This design was run with modified .lib files in place of the original ASAP7 PDK's. Gate delays, capacitances and power were changed (see the excerpt below), so these are not the results of the original ASAP7. The PDK's .lef, .gds and wire RC files are unchanged.

`src/rtl/zion_basic_circuit_lib_skid_reg.sv`:
```
// Valid/ready pipeline register with a one-entry skid buffer; every output comes straight from a flop.
// A companion checker module holds the simulation-only protocol properties.

module zion_basic_circuit_lib_skid_reg #(
    parameter int unsigned             WIDTH    = 8,
    parameter logic [WIDTH-1:0]        INI_DATA = '0
) (
    input  logic             clk,
    input  logic             rst_n,
    input  logic             iClr,
    input  logic             iVld,
    output logic             oRdy,
    input  logic [WIDTH-1:0] iDat,
    output logic             oVld,
    input  logic             iRdy,
    output logic [WIDTH-1:0] oDat,
    output logic             oFull
);

    typedef enum logic [1:0] {
        ST_EMPTY = 2'd0,
        ST_ONE   = 2'd1,
        ST_FULL  = 2'd2
    } state_t;

    state_t           state_r;
    logic [WIDTH-1:0] main_r;
    logic [WIDTH-1:0] skid_r;
    logic             vld_r;
    logic             rdy_r;
    logic             full_r;
    logic             acc_s;
    logic             tk_s;

    assign acc_s = iVld & rdy_r;
    assign tk_s  = vld_r & iRdy;

    // Flow-control FSM; status outputs are registered alongside the state they describe.
    always_ff @(posedge clk or negedge rst_n) begin
        if (!rst_n) begin
            state_r <= ST_EMPTY;
            main_r  <= INI_DATA;
            skid_r  <= INI_DATA;
            vld_r   <= 1'b0;
            rdy_r   <= 1'b0;
            full_r  <= 1'b0;
        end else if (iClr) begin
            state_r <= ST_EMPTY;
            main_r  <= INI_DATA;
            skid_r  <= INI_DATA;
            vld_r   <= 1'b0;
            rdy_r   <= 1'b1;
            full_r  <= 1'b0;
        end else begin
            case (state_r)
                ST_EMPTY: begin
                    rdy_r <= 1'b1;
                    if (acc_s) begin
                        main_r  <= iDat;
                        vld_r   <= 1'b1;
                        state_r <= ST_ONE;
                    end else begin
                        vld_r   <= 1'b0;
                    end
                end
                ST_ONE: begin
                    if (acc_s && tk_s) begin
                        main_r  <= iDat;
                        rdy_r   <= 1'b1;
                    end else if (acc_s) begin
                        // Consumer stalled: park the new beat so the head stays put.
                        skid_r  <= iDat;
                        full_r  <= 1'b1;
                        rdy_r   <= 1'b0;
                        state_r <= ST_FULL;
                    end else if (tk_s) begin
                        vld_r   <= 1'b0;
                        rdy_r   <= 1'b1;
                        state_r <= ST_EMPTY;
                    end else begin
                        rdy_r   <= 1'b1;
                    end
                end
                ST_FULL: begin
                    if (tk_s) begin
                        main_r  <= skid_r;
                        full_r  <= 1'b0;
                        rdy_r   <= 1'b1;
                        state_r <= ST_ONE;
                    end else begin
                        rdy_r   <= 1'b0;
                    end
                end
                default: begin
                    state_r <= ST_EMPTY;
                    main_r  <= INI_DATA;
                    skid_r  <= INI_DATA;
                    vld_r   <= 1'b0;
                    rdy_r   <= 1'b1;
                    full_r  <= 1'b0;
                end
            endcase
        end
    end

    assign oRdy  = rdy_r;
    assign oVld  = vld_r;
    assign oDat  = main_r;
    assign oFull = full_r;

    zion_basic_circuit_lib_skid_reg_chk #(
        .WIDTH (WIDTH)
    ) u_chk (
        .clk   (clk),
        .rst_n (rst_n),
        .oRdy  (rdy_r),
        .oVld  (vld_r),
        .oFull (full_r)
    );

endmodule

// Protocol properties of the skid register, evaluated in simulation only.
module zion_basic_circuit_lib_skid_reg_chk #(
    parameter int unsigned WIDTH = 8
) (
    input logic clk,
    input logic rst_n,
    input logic oRdy,
    input logic oVld,
    input logic oFull
);

    a_width_ok: assert property (@(posedge clk) WIDTH >= 32'd1)
        else $error("skid_reg: WIDTH must be at least 1");

    a_full_not_rdy: assert property (@(posedge clk) disable iff (!rst_n) !(oFull && oRdy))
        else $error("skid_reg: oFull and oRdy both high");

    a_full_implies_vld: assert property (@(posedge clk) disable iff (!rst_n) (!oFull || oVld))
        else $error("skid_reg: oFull without oVld");

endmodule

```
`config.mk`:
```
export PLATFORM = asap7
export DESIGN_NAME = zion_basic_circuit_lib_skid_reg
export DESIGN_NICKNAME = d
export VERILOG_FILES = /design/src/rtl/zion_basic_circuit_lib_skid_reg.sv
export SDC_FILE = /design/constraint.sdc
export NUM_CORES = 1
export LEC_CHECK = 0
export BC_NLDM_LIB_FILES = /design/modified/asap7sc7p5t_AO_RVT_FF_nldm_211120.lib /design/modified/asap7sc7p5t_INVBUF_RVT_FF_nldm_220122.lib /design/modified/asap7sc7p5t_OA_RVT_FF_nldm_211120.lib /design/modified/asap7sc7p5t_SIMPLE_RVT_FF_nldm_211120.lib /design/modified/asap7sc7p5t_SEQ_RVT_FF_nldm_220123.lib
export CORE_UTILIZATION = 45
export CORNER = BC
export DETAILED_ROUTE_END_ITERATION = 7
export DONT_BUFFER_PORTS = 1
export GPL_TIMING_DRIVEN = 1
export SYNTH_ARGS = -nofsm -noshare
export SYNTH_HDL_FRONTEND = slang
export SYNTH_SLANG_ARGS = --single-unit
export TNS_END_PERCENT = 1
```
`constraint.sdc`:
```
# times in ps, capacitances in fF
create_clock -name clk -period 158 [get_ports clk]
set_clock_uncertainty 5 [all_clocks]
set_input_delay 31.6 -clock clk [delete_from_list [all_inputs] [get_ports clk]]
set_output_delay 31.6 -clock clk [all_outputs]
set_load 1 [all_outputs]
```
`asap7_excerpts/config.mk`:
```
# Some lines of asap7/config.mk
# A value set with ?= is a default, which the design's own settings replace.
export DONT_USE_CELLS          = *x1p*_ASAP7* *xp*_ASAP7*
export DONT_USE_CELLS          += SDF* ICG*
export PLACE_DENSITY ?= 0.60
export MIN_ROUTING_LAYER       ?= M2
export MIN_CLK_ROUTING_LAYER   ?= M4
export MAX_ROUTING_LAYER       ?= M7
```
`asap7_excerpts/tech.lef`:
```
# Some lines of asap7/lef/asap7_tech_1x_201209.lef
LAYER M1
  TYPE ROUTING ;
  DIRECTION VERTICAL ;
  PITCH 0.036 ;
  WIDTH 0.018 ;
END M1
LAYER M2
  TYPE ROUTING ;
  DIRECTION HORIZONTAL ;
  WIDTH 0.018 ;
  PITCH 0.045 0.036 ;
END M2
LAYER M3
  TYPE ROUTING ;
  DIRECTION VERTICAL ;
  PITCH 0.036 ;
  WIDTH 0.018 ;
END M3
LAYER M4
  TYPE ROUTING ;
  DIRECTION HORIZONTAL ;
  PITCH 0.048 ;
  WIDTH 0.024 ;
END M4
LAYER M5
  TYPE ROUTING ;
  DIRECTION VERTICAL ;
  PITCH 0.048 ;
  WIDTH 0.024 ;
END M5
LAYER M6
  TYPE ROUTING ;
  DIRECTION HORIZONTAL ;
  PITCH 0.064 ;
  WIDTH 0.032 ;
END M6
LAYER M7
  TYPE ROUTING ;
  DIRECTION VERTICAL ;
  PITCH 0.064 ;
  WIDTH 0.032 ;
  TYPE ROUTING ;
  DIRECTION VERTICAL ;
END M7
# Some lines of asap7/lef/asap7sc7p5t_28_R_1x_220121a.lef
SITE asap7sc7p5t
  CLASS CORE ;
  SIZE 0.054 BY 0.270 ;
END asap7sc7p5t
```
`asap7_excerpts/setRC.tcl`:
```
# Some lines of asap7/setRC.tcl
# Resistance in kohm and capacitance in fF, per um of wire. Final timing uses extracted values instead.
set_layer_rc -layer M2 -resistance 4.62311E-02 -capacitance 1.84542E-01
set_layer_rc -layer M3 -resistance 3.63251E-02 -capacitance 1.53955E-01
set_layer_rc -layer M4 -resistance 2.03083E-02 -capacitance 1.89434E-01
set_layer_rc -layer M5 -resistance 1.93005E-02 -capacitance 1.71593E-01
set_layer_rc -layer M6 -resistance 1.18619E-02 -capacitance 1.76146E-01
set_layer_rc -layer M7 -resistance 1.25311E-02 -capacitance 1.47030E-01
set_wire_rc -signal -resistance 3.23151E-02 -capacitance 1.73323E-01
set_wire_rc -clock -resistance 5.13971E-02 -capacitance 1.44549E-01
```
`asap7_excerpts/modified/cells.lib`:
```
/* modified .lib (not the original values) */
/* Excerpt of the modified library that the flow read. It holds, for a selection of cell families,
   the type with the most total area after synthesis of the first run. Some cells of the worst setup
   path after layout of the first run are included. Delay tables are given for some arcs of that
   path, cut to the rows and columns near its slews and loads. Where several tables fit an arc's
   edges, the slowest sets its delay; tables that set no delay on this path are left out. Further
   tables are examples, with their first few index points only. Units and nominal conditions, the
   same in each file, are given once. Other cells, attributes and tables are omitted. */
/* /design/modified/asap7sc7p5t_AO_RVT_FF_nldm_211120.lib (modified) */
library (asap7sc7p5t_AO_RVT_FF_nldm_211120) {
  delay_model : table_lookup;
  capacitive_load_unit (1,ff);
  leakage_power_unit : "1pW";
  time_unit : "1ps";
  voltage_unit : "1V";
  nom_voltage : 0.77;
  lu_table_template (delay_template_7x7_x1) {
    variable_1 : input_net_transition;
    variable_2 : total_output_net_capacitance;
  }
  power_lut_template (power_template_7x7_x1) {
    variable_1 : input_transition_time;
    variable_2 : total_output_net_capacitance;
  }
  cell (AO21x1_ASAP7_75t_R) {
    area : 0.08748;
    leakage_power () {
      value : 191.095;
    }
    pin (Y) {
      direction : output;
      function : "(A1 * A2) + (B)";
      internal_power () {
        related_pin : "B";
        when : "(!A1 * !A2)";
        rise_power (power_template_7x7_x1) {
          index_1 ("5, 10");
          index_2 ("0.72, 1.44");
          values ( \
            "0.154458, 0.161725", \
            "0.147042, 0.153021" \
          );
        }
      }
    }
    pin (A1) {
      direction : input;
      capacitance : 0.458806;
      rise_capacitance : 0.458806;
      fall_capacitance : 0.452582;
    }
    pin (A2) {
      direction : input;
      capacitance : 0.469288;
      rise_capacitance : 0.469288;
      fall_capacitance : 0.469161;
    }
    pin (B) {
      direction : input;
      capacitance : 0.469503;
      rise_capacitance : 0.463845;
      fall_capacitance : 0.469503;
    }
  }
  cell (AO22x2_ASAP7_75t_R) {
    area : 0.1458;
    pin (Y) {
      direction : output;
      function : "(A1 * A2) + (B1 * B2)";
      timing () {
        related_pin : "A2";
        timing_sense : positive_unate;
        timing_type : combinational;
        when : "(A1 * !B1 * !B2)";
        cell_rise (delay_template_7x7_x1) {
          index_1 ("20, 40, 80");
          index_2 ("1.44, 2.88");
          values ( \
            "22.6747, 25.3595", \
            "27.3807, 30.1474", \
            "33.7109, 36.5759" \
          );
        }
      }
    }
    pin (A1) {
      direction : input;
      capacitance : 0.423801;
      rise_capacitance : 0.423801;
      fall_capacitance : 0.423537;
    }
    pin (A2) {
      direction : input;
      capacitance : 0.460608;
      rise_capacitance : 0.455104;
      fall_capacitance : 0.460608;
    }
    pin (B1) {
      direction : input;
      capacitance : 0.450942;
      rise_capacitance : 0.450942;
      fall_capacitance : 0.445359;
    }
    pin (B2) {
      direction : input;
      capacitance : 0.480087;
      rise_capacitance : 0.480087;
      fall_capacitance : 0.48006;
    }
  }
}
/* /design/modified/asap7sc7p5t_INVBUF_RVT_FF_nldm_220122.lib (modified) */
library (asap7sc7p5t_INVBUF_RVT_FF_nldm_211120) {
  lu_table_template (delay_template_7x7_x1) {
    variable_1 : input_net_transition;
    variable_2 : total_output_net_capacitance;
  }
  power_lut_template (power_template_7x7_x1) {
    variable_1 : input_transition_time;
    variable_2 : total_output_net_capacitance;
  }
  cell (BUFx2_ASAP7_75t_R) {
    area : 0.0729;
    leakage_power () {
      value : 167.869;
    }
    pin (Y) {
      direction : output;
      function : "A";
      timing () {
        related_pin : "A";
        timing_sense : positive_unate;
        timing_type : combinational;
        cell_rise (delay_template_7x7_x1) {
          index_1 ("5, 10, 20");
          index_2 ("1.44, 2.88");
          values ( \
            "10.6514, 12.571", \
            "11.9312, 13.846", \
            "14.1994, 16.1022" \
          );
        }
      }
    }
    pin (A) {
      direction : input;
      capacitance : 0.478945;
      rise_capacitance : 0.478945;
      fall_capacitance : 0.478666;
    }
  }
  cell (INVx1_ASAP7_75t_R) {
    area : 0.04374;
    leakage_power () {
      value : 71.4295;
    }
    pin (Y) {
      direction : output;
      function : "!A";
      timing () {
        related_pin : "A";
        timing_sense : negative_unate;
        timing_type : combinational;
        cell_rise (delay_template_7x7_x1) {
          index_1 ("20, 40, 80");
          index_2 ("1.44, 2.88, 5.76");
          values ( \
            "8.7815, 12.2165, 17.9952", \
            "11.6935, 16.2949, 23.2625", \
            "15.8006, 21.9344, 31.3145" \
          );
        }
      }
      internal_power () {
        related_pin : "A";
        rise_power (power_template_7x7_x1) {
          index_1 ("5, 10");
          index_2 ("0.72, 1.44");
          values ( \
            "0.110841, 0.114156", \
            "0.106721, 0.108716" \
          );
        }
      }
    }
    pin (A) {
      direction : input;
      capacitance : 0.704227;
      rise_capacitance : 0.704188;
      fall_capacitance : 0.704227;
    }
  }
}
/* /design/modified/asap7sc7p5t_OA_RVT_FF_nldm_211120.lib (modified) */
library (asap7sc7p5t_OA_RVT_FF_nldm_211120) {
  lu_table_template (delay_template_7x7_x1) {
    variable_1 : input_net_transition;
    variable_2 : total_output_net_capacitance;
  }
  cell (OA211x2_ASAP7_75t_R) {
    area : 0.11664;
    leakage_power () {
      value : 221.937;
    }
    pin (Y) {
      direction : output;
      function : "(A1 * B * C) + (A2 * B * C)";
      timing () {
        related_pin : "A1";
        timing_sense : positive_unate;
        timing_type : combinational;
        cell_rise (delay_template_7x7_x1) {
          index_1 ("5, 10, 20");
          index_2 ("1.44, 2.88");
          values ( \
            "13.5513, 15.5704", \
            "14.5451, 16.4972", \
            "16.4585, 18.458" \
          );
        }
      }
    }
    pin (A1) {
      direction : input;
      capacitance : 0.481638;
      rise_capacitance : 0.477609;
      fall_capacitance : 0.481638;
    }
    pin (A2) {
      direction : input;
      capacitance : 0.507673;
      rise_capacitance : 0.50736;
      fall_capacitance : 0.507673;
    }
    pin (B) {
      direction : input;
      capacitance : 0.388945;
      rise_capacitance : 0.388945;
      fall_capacitance : 0.382959;
    }
    pin (C) {
      direction : input;
      capacitance : 0.398062;
      rise_capacitance : 0.398062;
      fall_capacitance : 0.390836;
    }
  }
}
/* /design/modified/asap7sc7p5t_SIMPLE_RVT_FF_nldm_211120.lib (modified) */
library (asap7sc7p5t_SIMPLE_RVT_FF_nldm_250407) {
  lu_table_template (delay_template_7x7) {
    variable_1 : input_net_transition;
    variable_2 : total_output_net_capacitance;
  }
  cell (AND3x1_ASAP7_75t_R) {
    area : 0.08748;
    cell_leakage_power : 82.5373;
    leakage_power () {
      value : 82.5373;
    }
    pin (Y) {
      direction : output;
      function : "(A * B * C)";
      timing () {
        related_pin : "B";
        timing_sense : positive_unate;
        timing_type : combinational;
        cell_rise (delay_template_7x7) {
          index_1 ("10, 20");
          index_2 ("0.72, 1.44, 2.88");
          values ( \
            "15.0608, 17.2683, 21.0536", \
            "16.6424, 18.8621, 22.655" \
          );
        }
      }
      timing () {
        related_pin : "C";
        timing_sense : positive_unate;
        timing_type : combinational;
        cell_rise (delay_template_7x7) {
          index_1 ("5, 10, 20");
          index_2 ("5.76, 11.52");
          values ( \
            "27.3621, 40.3197", \
            "27.9229, 40.8954", \
            "28.9719, 41.9417" \
          );
        }
      }
    }
    pin (A) {
      direction : input;
      capacitance : 0.457325;
      rise_capacitance : 0.456695;
      fall_capacitance : 0.457325;
    }
    pin (B) {
      direction : input;
      capacitance : 0.428713;
      rise_capacitance : 0.428713;
      fall_capacitance : 0.420893;
    }
    pin (C) {
      direction : input;
      capacitance : 0.451792;
      rise_capacitance : 0.451792;
      fall_capacitance : 0.443435;
    }
  }
  cell (NAND2x1_ASAP7_75t_R) {
    area : 0.08748;
    cell_leakage_power : 141.664;
    leakage_power () {
      value : 141.664;
    }
    pin (Y) {
      direction : output;
      function : "(!A) + (!B)";
      timing () {
        related_pin : "A";
        timing_sense : negative_unate;
        timing_type : combinational;
        cell_rise (delay_template_7x7) {
          index_1 ("5, 10");
          index_2 ("0.72, 1.44, 2.88");
          values ( \
            "7.28964, 9.17177, 12.8303", \
            "8.83034, 10.7237, 14.4072" \
          );
        }
      }
    }
    pin (A) {
      direction : input;
      capacitance : 1.00345;
      rise_capacitance : 1.00345;
      fall_capacitance : 0.972138;
    }
    pin (B) {
      direction : input;
      capacitance : 1.00491;
      rise_capacitance : 1.00341;
      fall_capacitance : 1.00491;
    }
  }
  cell (NOR2x1_ASAP7_75t_R) {
    area : 0.08748;
    cell_leakage_power : 81.195;
    leakage_power () {
      value : 81.195;
    }
    pin (Y) {
      direction : output;
      function : "(!A * !B)";
      timing () {
        related_pin : "A";
        timing_sense : negative_unate;
        timing_type : combinational;
        cell_rise (delay_template_7x7) {
          index_1 ("5, 10, 20");
          index_2 ("0.72, 1.44");
          values ( \
            "5.07968, 6.49394", \
            "5.9921, 7.4515", \
            "7.16759, 8.9076" \
          );
        }
      }
    }
    pin (A) {
      direction : input;
      capacitance : 0.958707;
      rise_capacitance : 0.92642;
      fall_capacitance : 0.958707;
    }
    pin (B) {
      direction : input;
      capacitance : 0.971687;
      rise_capacitance : 0.971687;
      fall_capacitance : 0.969962;
    }
  }
  cell (OR4x1_ASAP7_75t_R) {
    area : 0.10206;
    cell_leakage_power : 176.188;
    leakage_power () {
      value : 176.188;
    }
    pin (Y) {
      direction : output;
      function : "(A) + (B) + (C) + (D)";
      timing () {
        related_pin : "A";
        timing_sense : positive_unate;
        timing_type : combinational;
        cell_rise (delay_template_7x7) {
          index_1 ("5, 10, 20");
          index_2 ("0.72, 1.44");
          values ( \
            "8.9615, 10.8118", \
            "10.2419, 12.0945", \
            "12.007, 13.8965" \
          );
        }
      }
    }
    pin (A) {
      direction : input;
      capacitance : 0.637222;
      rise_capacitance : 0.637222;
      fall_capacitance : 0.635719;
    }
    pin (B) {
      direction : input;
      capacitance : 0.595236;
      rise_capacitance : 0.58408;
      fall_capacitance : 0.595236;
    }
    pin (C) {
      direction : input;
      capacitance : 0.593964;
      rise_capacitance : 0.581676;
      fall_capacitance : 0.593964;
    }
    pin (D) {
      direction : input;
      capacitance : 0.61153;
      rise_capacitance : 0.59817;
      fall_capacitance : 0.61153;
    }
  }
  cell (TIEHIx1_ASAP7_75t_R) {
    area : 0.04374;
    cell_leakage_power : 1.79888;
    leakage_power () {
      value : 1.79888;
    }
    pin (H) {
      direction : output;
      function : "1";
    }
  }
}
/* /design/modified/asap7sc7p5t_SEQ_RVT_FF_nldm_220123.lib (modified) */
library (asap7sc7p5t_SEQ_RVT_FF_nldm_220123) {
  lu_table_template (delay_template_7x7) {
    variable_1 : input_net_transition;
    variable_2 : total_output_net_capacitance;
  }
  power_lut_template (passive_power_template_7x1) {
    variable_1 : input_transition_time;
  }
  cell (DFFASRHQNx1_ASAP7_75t_R) {
    area : 0.37908;
    leakage_power () {
      value : 461.424;
    }
    pin (QN) {
      direction : output;
      function : "IQN";
      timing () {
        related_pin : "CLK";
        timing_sense : non_unate;
        timing_type : rising_edge;
        cell_fall (delay_template_7x7) {
          index_1 ("10, 20, 40, 80");
          index_2 ("1.44, 2.88, 5.76");
          values ( \
            "35.2614, 40.5674, 48.6569", \
            "37.6101, 42.9232, 51.0132", \
            "41.0934, 46.3988, 54.4953", \
            "45.7203, 51.0287, 59.1216" \
          );
        }
      }
    }
    pin (CLK) {
      direction : input;
      capacitance : 0.412585;
      rise_capacitance : 0.412585;
      fall_capacitance : 0.412426;
      internal_power () {
        when : "(!D * !RESETN * !SETN * !QN)";
        rise_power (passive_power_template_7x1) {
          index_1 ("5, 10");
          values ( \
            "0.24084, 0.237355" \
          );
        }
      }
    }
    pin (D) {
      direction : input;
      capacitance : 0.511212;
      rise_capacitance : 0.511212;
      fall_capacitance : 0.508819;
    }
    pin (RESETN) {
      direction : input;
      capacitance : 0.658385;
      rise_capacitance : 0.658385;
      fall_capacitance : 0.656248;
    }
    pin (SETN) {
      direction : input;
      capacitance : 0.954857;
      rise_capacitance : 0.95293;
      fall_capacitance : 0.954857;
    }
    ff (IQN,IQNN) {
      clear : "!SETN";
      clocked_on : "CLK";
      next_state : "!D";
      preset : "!RESETN";
    }
  }
}
```
The following results are with the modified .lib, not the original.
# --- After elaboration in Yosys (flattened, before gate mapping) ---
# Cells that the tools add are included.
op_classes:
  n_eq_ne: 13
  mux: 30
  n_bitwise: 2
  n_reduce_logical: 8
ops:
  columns: ["cell", "n"]
  rows:
  - ["two-way mux 8 bit", 6]
  - ["case mux 8 bit (3 select lines)", 1]
  - ["inequality test 3 bit (second input constant)", 7]
  - ["case mux 8 bit (2 select lines)", 1]
  - ["two-way mux 1 bit", 12]
  - ["two-way mux 2 bit", 6]
  - ["AND reduction 4 bit", 3]
  - ["case mux 1 bit (3 select lines)", 2]
  - ["case mux 2 bit (3 select lines)", 1]
  - ["AND reduction 3 bit", 2]
  - ["inequality test 2 bit (second input constant)", 2]
  - ["inequality test 4 bit (second input constant)", 1]
  - ["bitwise AND 1 bit", 2]
  - ["equality test 2 x 1 -> 1 bit (second input constant)", 1]
  - ["equality test 2 bit (second input constant)", 1]
  - ["logical NOT 2 bit", 1]
  - ["inequality test 2 x 1 -> 1 bit (second input constant)", 1]
  - ["case mux 1 bit (2 select lines)", 1]
  - ["OR reduction 2 bit", 1]
  - ["logical AND 1 bit", 1]
totals:
  register_bits: 21
  inputBits: 13
  out_inout_bits: 11
  elab_cells: 59

# --- Longest topological paths before layout ---
# Gate-level depths: netlist of the first run.
logic_depth:
  ltp_word: 6
  ltp_mapped: 6
  ltp_nobuf: 5

# --- Worst setup path before layout of the first run ---
# Ideal clock, no wire load.
synth_path:
  path_type: "reg-to-reg"
  start: "reg vld_r, in the netlist oVld"
  end: "reg main_r[7], in the netlist oDat[7]"
  setup_time_ps: 12.3
  arrival_time_ps: 124.2
  t_required_ps: 140.7
  slack_ps: 16.5
  path_stages_with_launch: 7
  n_path_buf: 1
  period_less_slack_ps: 141.5
  cell_sequence: "DFFASRHQNx1 > INVx4 > AO21x1 > AO21x1 > BUFx3 > NAND2x1 > AO21x2"
synth_via:
  elab_chain_len: 4
  elab_cells_between_ends: 5
  classes_between: "2 x eq/ne; 1 x bitwise; 2 x reduce/logical"
synth_lines:
  columns: ["item", "line_no", "rtl"]
  rows:
  - ["from (decl)", "29", "logic vld_r;"]
  - ["from (signal assigned)", "44", "vld_r <= 1'b0;"]
  - ["from (signal assigned)", "51", "vld_r <= 1'b0;"]
  - ["from (signal assigned)", "60", "vld_r <= 1'b1;"]
  - ["bitwise AND 1 bit (*)", "36", "assign tk_s = vld_r & iRdy;"]
  - ["logical AND 1 bit", "67", "if (acc_s && tk_s) begin"]
  - ["inequality test 3 bit (no line)", null, null]
  - ["AND reduction 3 bit (no line) (*)", null, null]
  - ["to (signal assigned)", "59", "main_r <= iDat;"]
  - ["to (signal assigned)", "68", "main_r <= iDat;"]
  - ["to (signal assigned)", "86", "main_r <= skid_r;"]
  - ["to (decl)", "27", "logic [WIDTH-1:0] main_r;"]
# Every way passes the cells marked *; elsewhere a longest branch is shown, timed or not.
# A chain may end at the register's enable or synchronous reset.

# --- Final worst setup path of the first run ---
layout_path:
  start: "reg state_r[0]"
  end: "reg skid_r[6]"
layout_via:
  elab_chain_len: 4
  elab_cells_between_ends: 10
  classes_between: "5 x eq/ne; 2 x mux; 3 x reduce/logical"
layout_lines:
  columns: ["item", "line_no", "rtl"]
  rows:
  - ["from (decl)", "26", "state_t state_r;"]
  - ["from (signal assigned)", "41", "state_r <= ST_EMPTY;"]
  - ["from (signal assigned)", "48", "state_r <= ST_EMPTY;"]
  - ["from (signal assigned)", "61", "state_r <= ST_ONE;"]
  - ["equality test 2 bit / logical NOT 2 bit (equally long branches)", "55", "case (state_r)"]
  - ["OR reduction 2 bit (no line)", null, null]
  - ["case mux 8 bit (2 select lines) / inequality test 2 x 1 -> 1 bit (equally long branches)", null, null]
  - ["two-way mux 8 bit / AND reduction 3 bit (equally long branches)", null, null]
  - ["to (signal assigned)", "72", "skid_r <= iDat;"]
  - ["to (decl)", "28", "logic [WIDTH-1:0] skid_r;"]
# Parallel ways exist; a longest one is shown, timed or not.

# --- Use of the excerpt's cells after synthesis of the first run ---
synth_cell_usage:
  columns: ["lib_cell", "n", "area_um2"]
  rows:
  - ["DFFASRHQNx1", 21, 7.961]
  - ["AO21x1", 14, 1.225]
  - ["AO22x2", 8, 1.166]
  - ["INVx1", 21, 0.919]
  - ["AND3x1", 10, 0.875]
  - ["NAND2x1", 5, 0.437]
  - ["BUFx2", 2, 0.146]
  - ["OA211x2", 1, 0.117]
  - ["OR4x1", 1, 0.102]
  - ["NOR2x1", 1, 0.087]
  - ["TIEHIx1", 1, 0.044]
  - ["other types (12)", 24, 2.566]
  - ["total", 109, 15.644]

# --- Worst setup path after layout of the first run, arc by arc ---
# Extracted parasitics: loads include the wires, and delays are computed at the effective capacitance, not at the whole load.
layout_path_start:
  path_type: "reg-to-reg"
  launch_clk_at_ps: 27.6
layout_path_arcs:
  columns: ["lib_cell", "arc", "edges", "input_wire_delay_ps", "input_slew_ps", "fanout", "output_load_fF", "arc_delay_ps", "t_out_ps"]
  rows:
  - ["DFFASRHQNx1", "CLK -> QN", "rise -> fall", 0.0, 21.2, 5, 3.51, 44.7, 72.2]
  - ["INVx1", "A -> Y", "fall -> rise", 0.5, 26.1, 3, 1.73, 10.4, 83.1]
  - ["AND3x1", "B -> Y", "rise -> rise", 0.1, 13.0, 4, 2.16, 19.6, 102.8]
  - ["AND3x1", "C -> Y", "rise -> rise", 0.2, 15.5, 10, 6.74, 30.2, 133.2]
  - ["AO22x2", "A2 -> Y", "rise -> rise", 1.3, 38.9, 1, 0.59, 25.5, 160.0]
layout_capture:
  arrival_time_ps: 160.0
  t_required_ps: 169.0
  slack_ps: 9.0

The following results are with the modified .lib, not the original.
==> run summary, run 1 <==
Switching Share - 0.369
Iteration-0 DRC Markers - 24
ant diodes - 0
WP data arrival - 160 ps
row cnt - 21
Crit Path Category - reg2reg
startpoint types - flop
switching power total - 0.119 mW
detailed-route wire length per cell - 1.63 um
Via-to-Cell Ratio - 6.08
CTS Buf Count - 3
CTS Sinks - 21
Tot Pwr - 0.322 mW
final core occ - 0.548
Comb pwr share - 0.322
vias in the first global route - 949
DIE AREA - 62.3 um^2
clock-pin slew on the worst setup and hold paths - 21 ps
Max VDD drop - 11.0 mV
placed cell count - 169
GRT Total Usage - 0.0590
Final #Nets - 149
die height - 7.90 um
Tightest Pin Transition - 48.0 ps
Bufs on Longest Clock Path - 2
Syn Inst Count - 109
Hold Path Origin - iDat[7]
largest net degree at the start of global routing - 22
Register Area - 7.96 um^2
Worst Setup End Kind - flop
DR WL M4 - 34 um
FF-to-FF Start - state_r[0]
GRT overflow - 0
first-pass GRT wire length - 445 um
Pleak - 16.4 nW
Worst setup startpoint - state_r[0]
WP data required - 169 ps
area of the mapped netlist - 15.6 um^2
CTS Root Cell - BUFx2
final setup vio count - 0
area delta synth->final - 15.8%
number of synthesized register bits - 21
power per cell area - 17800 nW/um^2
max_cap viols - 0
multi-input logic area - 6.18 um^2
status - completed
Internal - 0.203 mW
CORE AREA - 33.1 um^2
wl on M2 - 110 um
Initial DRT Pass Iterations - 4
Synth cell types - 23
Starting Density - 0.473
gpl congestion - 0.490
# IOs - 24
Pins Over Slew Limit - 0
# DRC - 0
commonest cells after routing, fill and taps aside - 21 x INVx1, 21 x DFFASRHQNx1, 21 x TIEHIx1, 14 x AO21x1, 10 x AND3x1
M3 routed WL - 119 um
crit-path max FO - 10
ratio of cells with drive above 1 in the final layout - 0.215
sequential-to-total area share from yosys stat - 0.509
relative slew slack - 0.850
Die X - 7.90 um
syn_area_per_cell - 0.144 um^2
non-filler instance count after layout - 177
final period utilization - 0.943
insertion delay to the later sink of the worst-skew pair - 28 ps
# hold bufs at CTS - 1
Port Buffer Count - 0
Ys Warns - 1
Clk network pwr share - 0.284
fillers - 174
final WL - 289 um
fin crit period - 149 ps
max frequency - 6.71 GHz
hold crit path type - in2reg
post-CTS setup buffer count - 0
CTS tree - built
post-CTS resize count - 0
final hold vios - 0
Antenna Nets Post-Route - 0
vias post-DR - 1076
Seq pwr share - 0.394
hpwl dp - 220 um
Clock H-tree levels - 1
Setup TNS - 0 ps
RSZ-0062 raised after global routing - false
[critical path: stages, from the launching register on]
cell and delay (ps):
DFFASRHQNx1 45, INVx1 10, AND3x1 20, AND3x1 30
AO22x2 25
[Yosys cell counts (all sizes together)]
master | instances | area (um^2)
AO32 | 9 | 1.05
AO21 | 15 | 1.33
OA21 | 1 | 0.102
BUF | 4 | 0.379
OR2 | 1 | 0.0875
AO22 | 8 | 1.17
NOR2 | 1 | 0.0875
AND2 | 5 | 0.496
AOI21 | 2 | 0.233
DFFASRHQN | 21 | 7.96
AND3 | 10 | 0.875
INV | 23 | 1.08
TIEHI | 1 | 0.0437
AND4 | 1 | 0.102
OR4 | 1 | 0.102
NAND2 | 5 | 0.437
OA211 | 1 | 0.117
[layer usage]
metal,vias up,global-route usage,part of all wire
M6,0,0,0
M3,73,0.0989,0.41
M7,-,0,0
M5,0,0.0321,0.087
M1,406,-,-
M2,579,0.133,0.38
M4,18,0.0317,0.12
[power groups by stage]
stage / combinational [mW] / sequential, mW / clock, mW
floorplan: 0.0909 / 0.128 / 0
global route: 0.110 / 0.128 / 0.0969
CTS: 0.102 / 0.127 / 0.0912
detailed placement: 0.0979 / 0.130 / 0
global placement: 0.0974 / 0.129 / 0
finish: 0.104 / 0.127 / 0.0915
[layout make-up]
type	count	share of cell area
Inverter	23	0.0596
Multi-Input combinational cell	60	0.341
Clock buffer	3	0.0121
Tie cell	21	0.0507
Timing Repair Buffer	6	0.0258
Sequential cell	21	0.440
Clock inverter	1	0.00322
Tap cell	42	0.0676
[flip-flops by register name (all words and copies together), names as in the netlist]
signal and flops:
oDat 8, oFull 1, oRdy 1, oVld 1, skid_r 8, state_r 2
[kinds of logic (layout without fill, tap and decap cells)]
logic type / after synthesis / count (layout) / synth area share
and+or+nand+nor: 24 / 24 / 0.140
AOI/OAI and AO/OA: 36 / 36 / 0.255
other: 1 / 21 / 0.00280
buffers and inverters: 27 / 33 / 0.0932
DFF: 21 / 21 / 0.509
[per-stage QoR]
step           hold WS [ps]  worst slack (ps)  cell area, um^2
2_1_floorplan          12.4              16.5             16.5
3_3_place_gp           12.8              15.6             17.5
3_5_place_dp           12.8              14.9             17.5
4_1_cts                1.31              10.9             17.9
5_1_grt              0.0150              6.05             18.1
6_report              0.833              9.02             18.1
[final timing paths]
kind	slack, ps	cells after the start	end
worst max-delay path	9	4	skid_r[6]
worst min-delay path	0.8	1	skid_r[7]
worst max register to register	9	4	skid_r[6]
worst min register to register	34	2	oFull
max in group asynchronous	133	1	oDat[5]
min in group asynchronous	3	1	skid_r[2]
Power figures use the tool's default switching activity.
==> run 2: changes to the inputs <==
SETUP_SLACK_MARGIN = 50.0   (was default)
clock period = 182 ps   (was 158 ps; I/O delays follow)
The following results are with the modified .lib, not the original.
==> run summary, run 2 (synthesis gave the netlist of run 1 again) <==
vias post-DR - 1085 (was 1076)
gpl congestion - 0.482 (was 0.490)
clock-pin slew on the worst setup and hold paths - 20 ps (was 21 ps)
die height - 7.90 um (unchanged)
relative slew slack - 0.858 (was 0.850)
startpoint types - flop (unchanged)
Critical R2R Capture - state_r[1] (was skid_r[6])
hold depth - 1 (unchanged)
Via-to-Cell Ratio - 6.16 (was 6.08)
WP data arrival - 155 ps (was 160 ps)
Die X - 7.90 um (unchanged)
Seq pwr share - 0.395 (was 0.394)
CTS tree - built (unchanged)
Hold Path Origin - iDat[5] (was iDat[7])
Pleak - 17.0 nW (was 16.4 nW)
fin crit period - 142 ps (was 149 ps)
vias in the first global route - 953 (was 949)
max frequency - 7.03 GHz (was 6.71 GHz)
ant diodes - 0 (unchanged)
CTS Sinks - 21 (unchanged)
final hold vios - 0 (unchanged)
Reg2Reg Depth - 6 (was 4)
final setup vio count - 0 (unchanged)
CTS Root Cell - BUFx2 (unchanged)
Internal - 0.177 mW (was 0.203 mW)
RSZ-0062 raised after global routing - true (was false)
DIE AREA - 62.3 um^2 (unchanged)
Comb pwr share - 0.325 (was 0.322)
Setup TNS - 0 ps (unchanged)
CORE AREA - 33.1 um^2 (unchanged)
Clock H-tree levels - 1 (unchanged)
Worst Setup End Kind - flop (unchanged)
# IOs - 24 (unchanged)
CTS Buf Count - 3 (unchanged)
Worst Hold Path EP - skid_r[5] (was skid_r[7])
area delta synth->final - 16.0% (was 15.8%)
worst reg2reg setup slack - 40 ps (was 9 ps)
insertion delay to the later sink of the worst-skew pair - 27 ps (was 28 ps)
Crit Path Category - reg2reg (unchanged)
power per cell area - 15300 nW/um^2 (was 17800 nW/um^2)
Iteration-0 DRC Markers - 50 (was 24)
final period utilization - 0.781 (was 0.943)
hpwl dp - 215 um (was 220 um)
max_cap viols - 0 (unchanged)
FF-to-FF Start - oVld (was state_r[0])
ratio of cells with drive above 1 in the final layout - 0.231 (was 0.215)
Antenna Nets Post-Route - 0 (unchanged)
Final #Nets - 148 (was 149)
largest net degree at the start of global routing - 22 (unchanged)
Bufs on Longest Clock Path - 2 (unchanged)
final WL - 276 um (was 289 um)
hold crit path type - in2reg (unchanged)
Initial DRT Pass Iterations - 4 (unchanged)
status - completed (unchanged)
Starting Density - 0.473 (unchanged)
final hold slack - 6.43 ps (was 0.833 ps)
detailed-route wire length per cell - 1.57 um (was 1.63 um)
Switching Share - 0.364 (was 0.369)
fillers - 169 (was 174)
GRT Total Usage - 0.0573 (was 0.0590)
Port Buffer Count - 0 (unchanged)
Pins Over Slew Limit - 0 (unchanged)
Tightest Pin Transition - 45.6 ps (was 48.0 ps)
# DRC - 0 (unchanged)
WP data required - 195 ps (was 169 ps)
row cnt - 21 (unchanged)
first-pass GRT wire length - 444 um (was 445 um)
commonest cells after routing, fill and taps aside - 21 x INVx1, 21 x DFFASRHQNx1, 21 x TIEHIx1, 13 x AO21x1 (was 21 x INVx1, 21 x DFFASRHQNx1, 21 x TIEHIx1, 14 x AO21x1, 10 x AND3x1)
crit-path max FO - 5 (was 10)
GRT overflow - 0 (unchanged)
switching power total - 0.101 mW (was 0.119 mW)
Max VDD drop - 6.72 mV (was 11.0 mV)
Clk network pwr share - 0.280 (was 0.284)
==> run 2: cell count changes in the layout (fill, tap and decap cells not counted), sizes merged <==
cell,previous run,this run
BUF,9,8
==> run 2: per-stage QoR <==
| stage | util | power (mW) | std cells | cell area (um^2) | setup WS [ps] |
|---|---|---|---|---|---|
| 2_1_floorplan | - | 0.191 | 129 | 16.6 | 45.5 |
| 3_3_place_gp | 0.530 | 0.195 | 168 | 17.5 | 35.7 |
| 3_5_place_dp | 0.530 | 0.196 | 168 | 17.5 | 32.9 |
| 4_1_cts | 0.549 | 0.280 | 176 | 18.2 | 39.0 |
| 5_1_grt | 0.549 | 0.291 | 176 | 18.2 | 35.4 |
| 6_report | 0.549 | 0.278 | 176 | 18.2 | 39.8 |
==> run 2: power groups by stage <==
stage	sequential (mW)	clock [mW]	combinational [mW]
2_1_floorplan	0.112	0	0.0796
3_3_place_gp	0.112	0	0.0831
3_5_place_dp	0.113	0	0.0835
4_1_cts	0.110	0.0793	0.0909
5_1_grt	0.111	0.0840	0.0958
6_report	0.110	0.0778	0.0904
==> run 2: per-layer routing <==
| layer | up-vias | GRT usage | routed length [um] |
|---|---|---|---|
| M7 | - | 0 | 0 |
| M6 | 0 | 0 | 0 |
| M5 | 0 | 0.0243 | 19 |
| M4 | 17 | 0.0303 | 38 |
| M3 | 79 | 0.0989 | 117 |
| M2 | 585 | 0.133 | 99 |
| M1 | 404 | - | - |
==> run 2: area by class of cell <==
type	count	area, um^2	area share
tie cells	21	0.919	0.0506
flip-flops and latches	21	7.96	0.439
multi-input cells	60	6.27	0.345
inverters	23	1.08	0.0594
clock inverters	1	0.0583	0.00321
well taps	42	1.22	0.0675
repair buffers	5	0.423	0.0233
clock buffers	3	0.219	0.0120
==> run 2: how the worst max path moves through the flow <==
stage | cells past startpoint | from | slack (ps) | endpoint
floorplan | 6 | oVld | 45 | oDat[7]
global placement | 5 | oVld | 36 | oDat[7]
detailed placement | 5 | oVld | 33 | oDat[7]
CTS | 6 | oVld | 39 | oDat[5]
global route | 6 | oVld | 35 | state_r[1]
finish | 6 | oVld | 40 | state_r[1]
==> run 2: worst max-delay path, cell delays in order (launching register included) <==
cell         delay [ps]
DFFASRHQNx1          44
INVx4                 7
AND2x4               11
OR4x1                30
BUFx3                16
INVx1                 7
OR2x2                13
==> run 2: timing repair <==
item,in CTS,in global routing
hold buffers,1,0
gates resized for setup,3,0
endpoints found under the setup margin,18,20
pin swaps,1,1
gates cloned,1,0
setup buffers,2,0
endpoints found under the hold margin,21,0
==> run 3: changes to the inputs <==
clock period = 140 ps   (was 182 ps; I/O delays follow)
The following results are with the modified .lib, not the original.
==> run summary, run 3 (synthesis gave the netlist of run 1 again) <==
GRT Total Usage - 0.0619 (was 0.0573)
final core occ - 0.604 (was 0.549)
Clock H-tree levels - 1 (unchanged)
final period utilization - 1.01 (was 0.781)
Worst Hold Path EP - oVld (was skid_r[5])
final WL - 291 um (was 276 um)
max_cap viols - 0 (unchanged)
Pleak - 20.2 nW (was 17.0 nW)
CTS tree - built (unchanged)
max incr delay on CP - 44 ps (about the same)
Via-to-Cell Ratio - 5.94 (was 6.16)
Switching Share - 0.349 (was 0.364)
failing checks - setup timing
ratio of cells with drive above 1 in the final layout - 0.355 (was 0.231)
GRT overflow - 0 (unchanged)
hold crit path type - in2reg (unchanged)
Critical R2R Capture - oDat[4] (was state_r[1])
Tightest Pin Transition - 47.0 ps (was 45.6 ps)
CTS Buf Count - 3 (unchanged)
switching power total - 0.138 mW (was 0.101 mW)
Reg2Reg Depth - 6 (unchanged)
row cnt - 21 (unchanged)
Crit Path Category - reg2reg (unchanged)
Starting Density - 0.473 (unchanged)
FF-to-FF Start - oVld (unchanged)
Bufs on Longest Clock Path - 2 (unchanged)
die height - 7.90 um (unchanged)
hold depth - 2 (was 1)
Comb pwr share - 0.386 (was 0.325)
Port Buffer Count - 0 (unchanged)
Internal - 0.258 mW (was 0.177 mW)
Antenna Nets Post-Route - 0 (unchanged)
Hold Path Origin - iRdy (was iDat[5])
sequence of cells on the critical path - INVx4 -> AND2x4 -> OR4x1 -> BUFx6f -> AND3x1 -> AO21x1 (was INVx4 -> AND2x4 -> OR4x1 -> BUFx3 -> INVx1 -> OR2x2)
Initial DRT Pass Iterations - 2 (was 4)
CTS Root Cell - BUFx2 (unchanged)
Post-Place Cell Area - 18.5 um^2 (was 17.5 um^2)
Die X - 7.90 um (unchanged)
Max VDD drop - 10.6 mV (was 6.72 mV)
DIE AREA - 62.3 um^2 (unchanged)
final hold vios - 0 (unchanged)
hpwl dp - 230 um (was 215 um)
Worst Setup End Kind - flop (unchanged)
largest net degree at the start of global routing - 22 (unchanged)
gpl congestion - 0.499 (was 0.482)
vias in the first global route - 1027 (was 953)
final setup vio count - 7 (was 0)
WP data arrival - 160 ps (was 155 ps)
area delta synth->final - 27.8% (was 16.0%)
post-layout instance area - 20.0 um^2 (was 18.2 um^2)
power per cell area - 19800 nW/um^2 (was 15300 nW/um^2)
# DRC - 0 (unchanged)
Iteration-0 DRC Markers - 17 (was 50)
clock-pin slew on the worst setup and hold paths - 21 ps (was 20 ps)
Final #Nets - 166 (was 148)
startpoint types - flop (unchanged)
crit-path max FO - 10 (was 5)
RSZ-0062 raised after global routing - true (unchanged)
detailed-route wire length per cell - 1.50 um (was 1.57 um)
Pins Over Slew Limit - 0 (unchanged)
WP data required - 159 ps (was 195 ps)
vias post-DR - 1152 (was 1085)
# IOs - 24 (unchanged)
status - finished, violations left (was completed)
commonest cells after routing, fill and taps aside - 21 x DFFASRHQNx1, 21 x TIEHIx1, 19 x INVx1, 13 x BUFx2, 12 x AO21x1 (was 21 x INVx1, 21 x DFFASRHQNx1, 21 x TIEHIx1, 13 x AO21x1)
CTS Sinks - 21 (unchanged)
insertion delay to the later sink of the worst-skew pair - 27 ps (about the same)
fin crit period - 141 ps (was 142 ps)
relative slew slack - 0.853 (was 0.858)
Slowest cell on crit path - DFFASRHQNx1 (unchanged)
Final WS setup - -0.776 ps (was 39.8 ps)
CORE AREA - 33.1 um^2 (unchanged)
Seq pwr share - 0.357 (was 0.395)
Clk network pwr share - 0.256 (was 0.280)
ant diodes - 0 (unchanged)
first-pass GRT wire length - 477 um (was 444 um)
max frequency - 7.10 GHz (was 7.03 GHz)
worst reg2reg setup slack - -0.8 ps (was 40 ps)
run 3: cell type report:
cell class,count,area [um^2]
Clock buffer,3,0.219
Clock inverter,1,0.0583
Fill cell,184,13.1
Inverter,23,1.11
Multi-Input combinational cell,60,6.46
Sequential cell,21,7.96
Tap cell,42,1.22
Tie cell,21,0.919
Timing Repair Buffer,23,2.04
run 3: repair_timing:
action / in CTS / in global routing
setup buffers: 0 / 1
resized for setup: 6 / 4
pin swaps: 4 / 6
endpoints found under the hold margin: 29 / 5
hold buffers: 9 / 1
setup endpoints to repair: 32 / 32
run 3: power by group through the flow:
stage	sequential, mW	combinational [mW]	clock, mW
after floorplan	0.145	0.104	0
after global placement	0.145	0.131	0
after detailed placement	0.145	0.132	0
after CTS	0.142	0.146	0.104
after global routing	0.142	0.161	0.108
final	0.141	0.153	0.101
run 3: critical path: cells and delay by family, from the launching register on:
kind,cells,cell delay [ps]
DFF,1,44
buffers and inverters,2,21
AOI/OAI and AO/OA,1,17
and+or+nand+nor,3,50
run 3: worst max-delay path by stage:
stage / from / end / cells past startpoint
after floorplan: oVld / oDat[7] / 6
after global placement: oVld / oDat[6] / 6
after detailed placement: oVld / oDat[6] / 6
after CTS: oVld / oDat[1] / 6
after global routing: oVld / oDat[1] / 6
final: oVld / oDat[4] / 6
run 3: stage by stage:
stage | std cells | setup WS, ps | TNS, ps | hold WS, ps | power (mW)
finish | 194 | -0.776 | -4.29 | 3.30 | 0.396
global route | 194 | -4.77 | -36.7 | 2.88 | 0.412
CTS | 192 | -0.373 | -0.638 | 0.0252 | 0.391
detailed placement | 179 | -2.46 | -27.4 | 9.16 | 0.277
global placement | 179 | -2.18 | -9.08 | 9.24 | 0.275
floorplan | 129 | 3.50 | 0 | 8.80 | 0.248
run 3: metal layers:
| metal | vias up | routed length (um) | track usage |
|---|---|---|---|
| M7 | - | 0 | 0 |
| M6 | 0 | 0 | 0 |
| M5 | 0 | 13 | 0.0214 |
| M4 | 17 | 33 | 0.0269 |
| M3 | 78 | 128 | 0.110 |
| M2 | 617 | 116 | 0.149 |
| M1 | 440 | - | - |
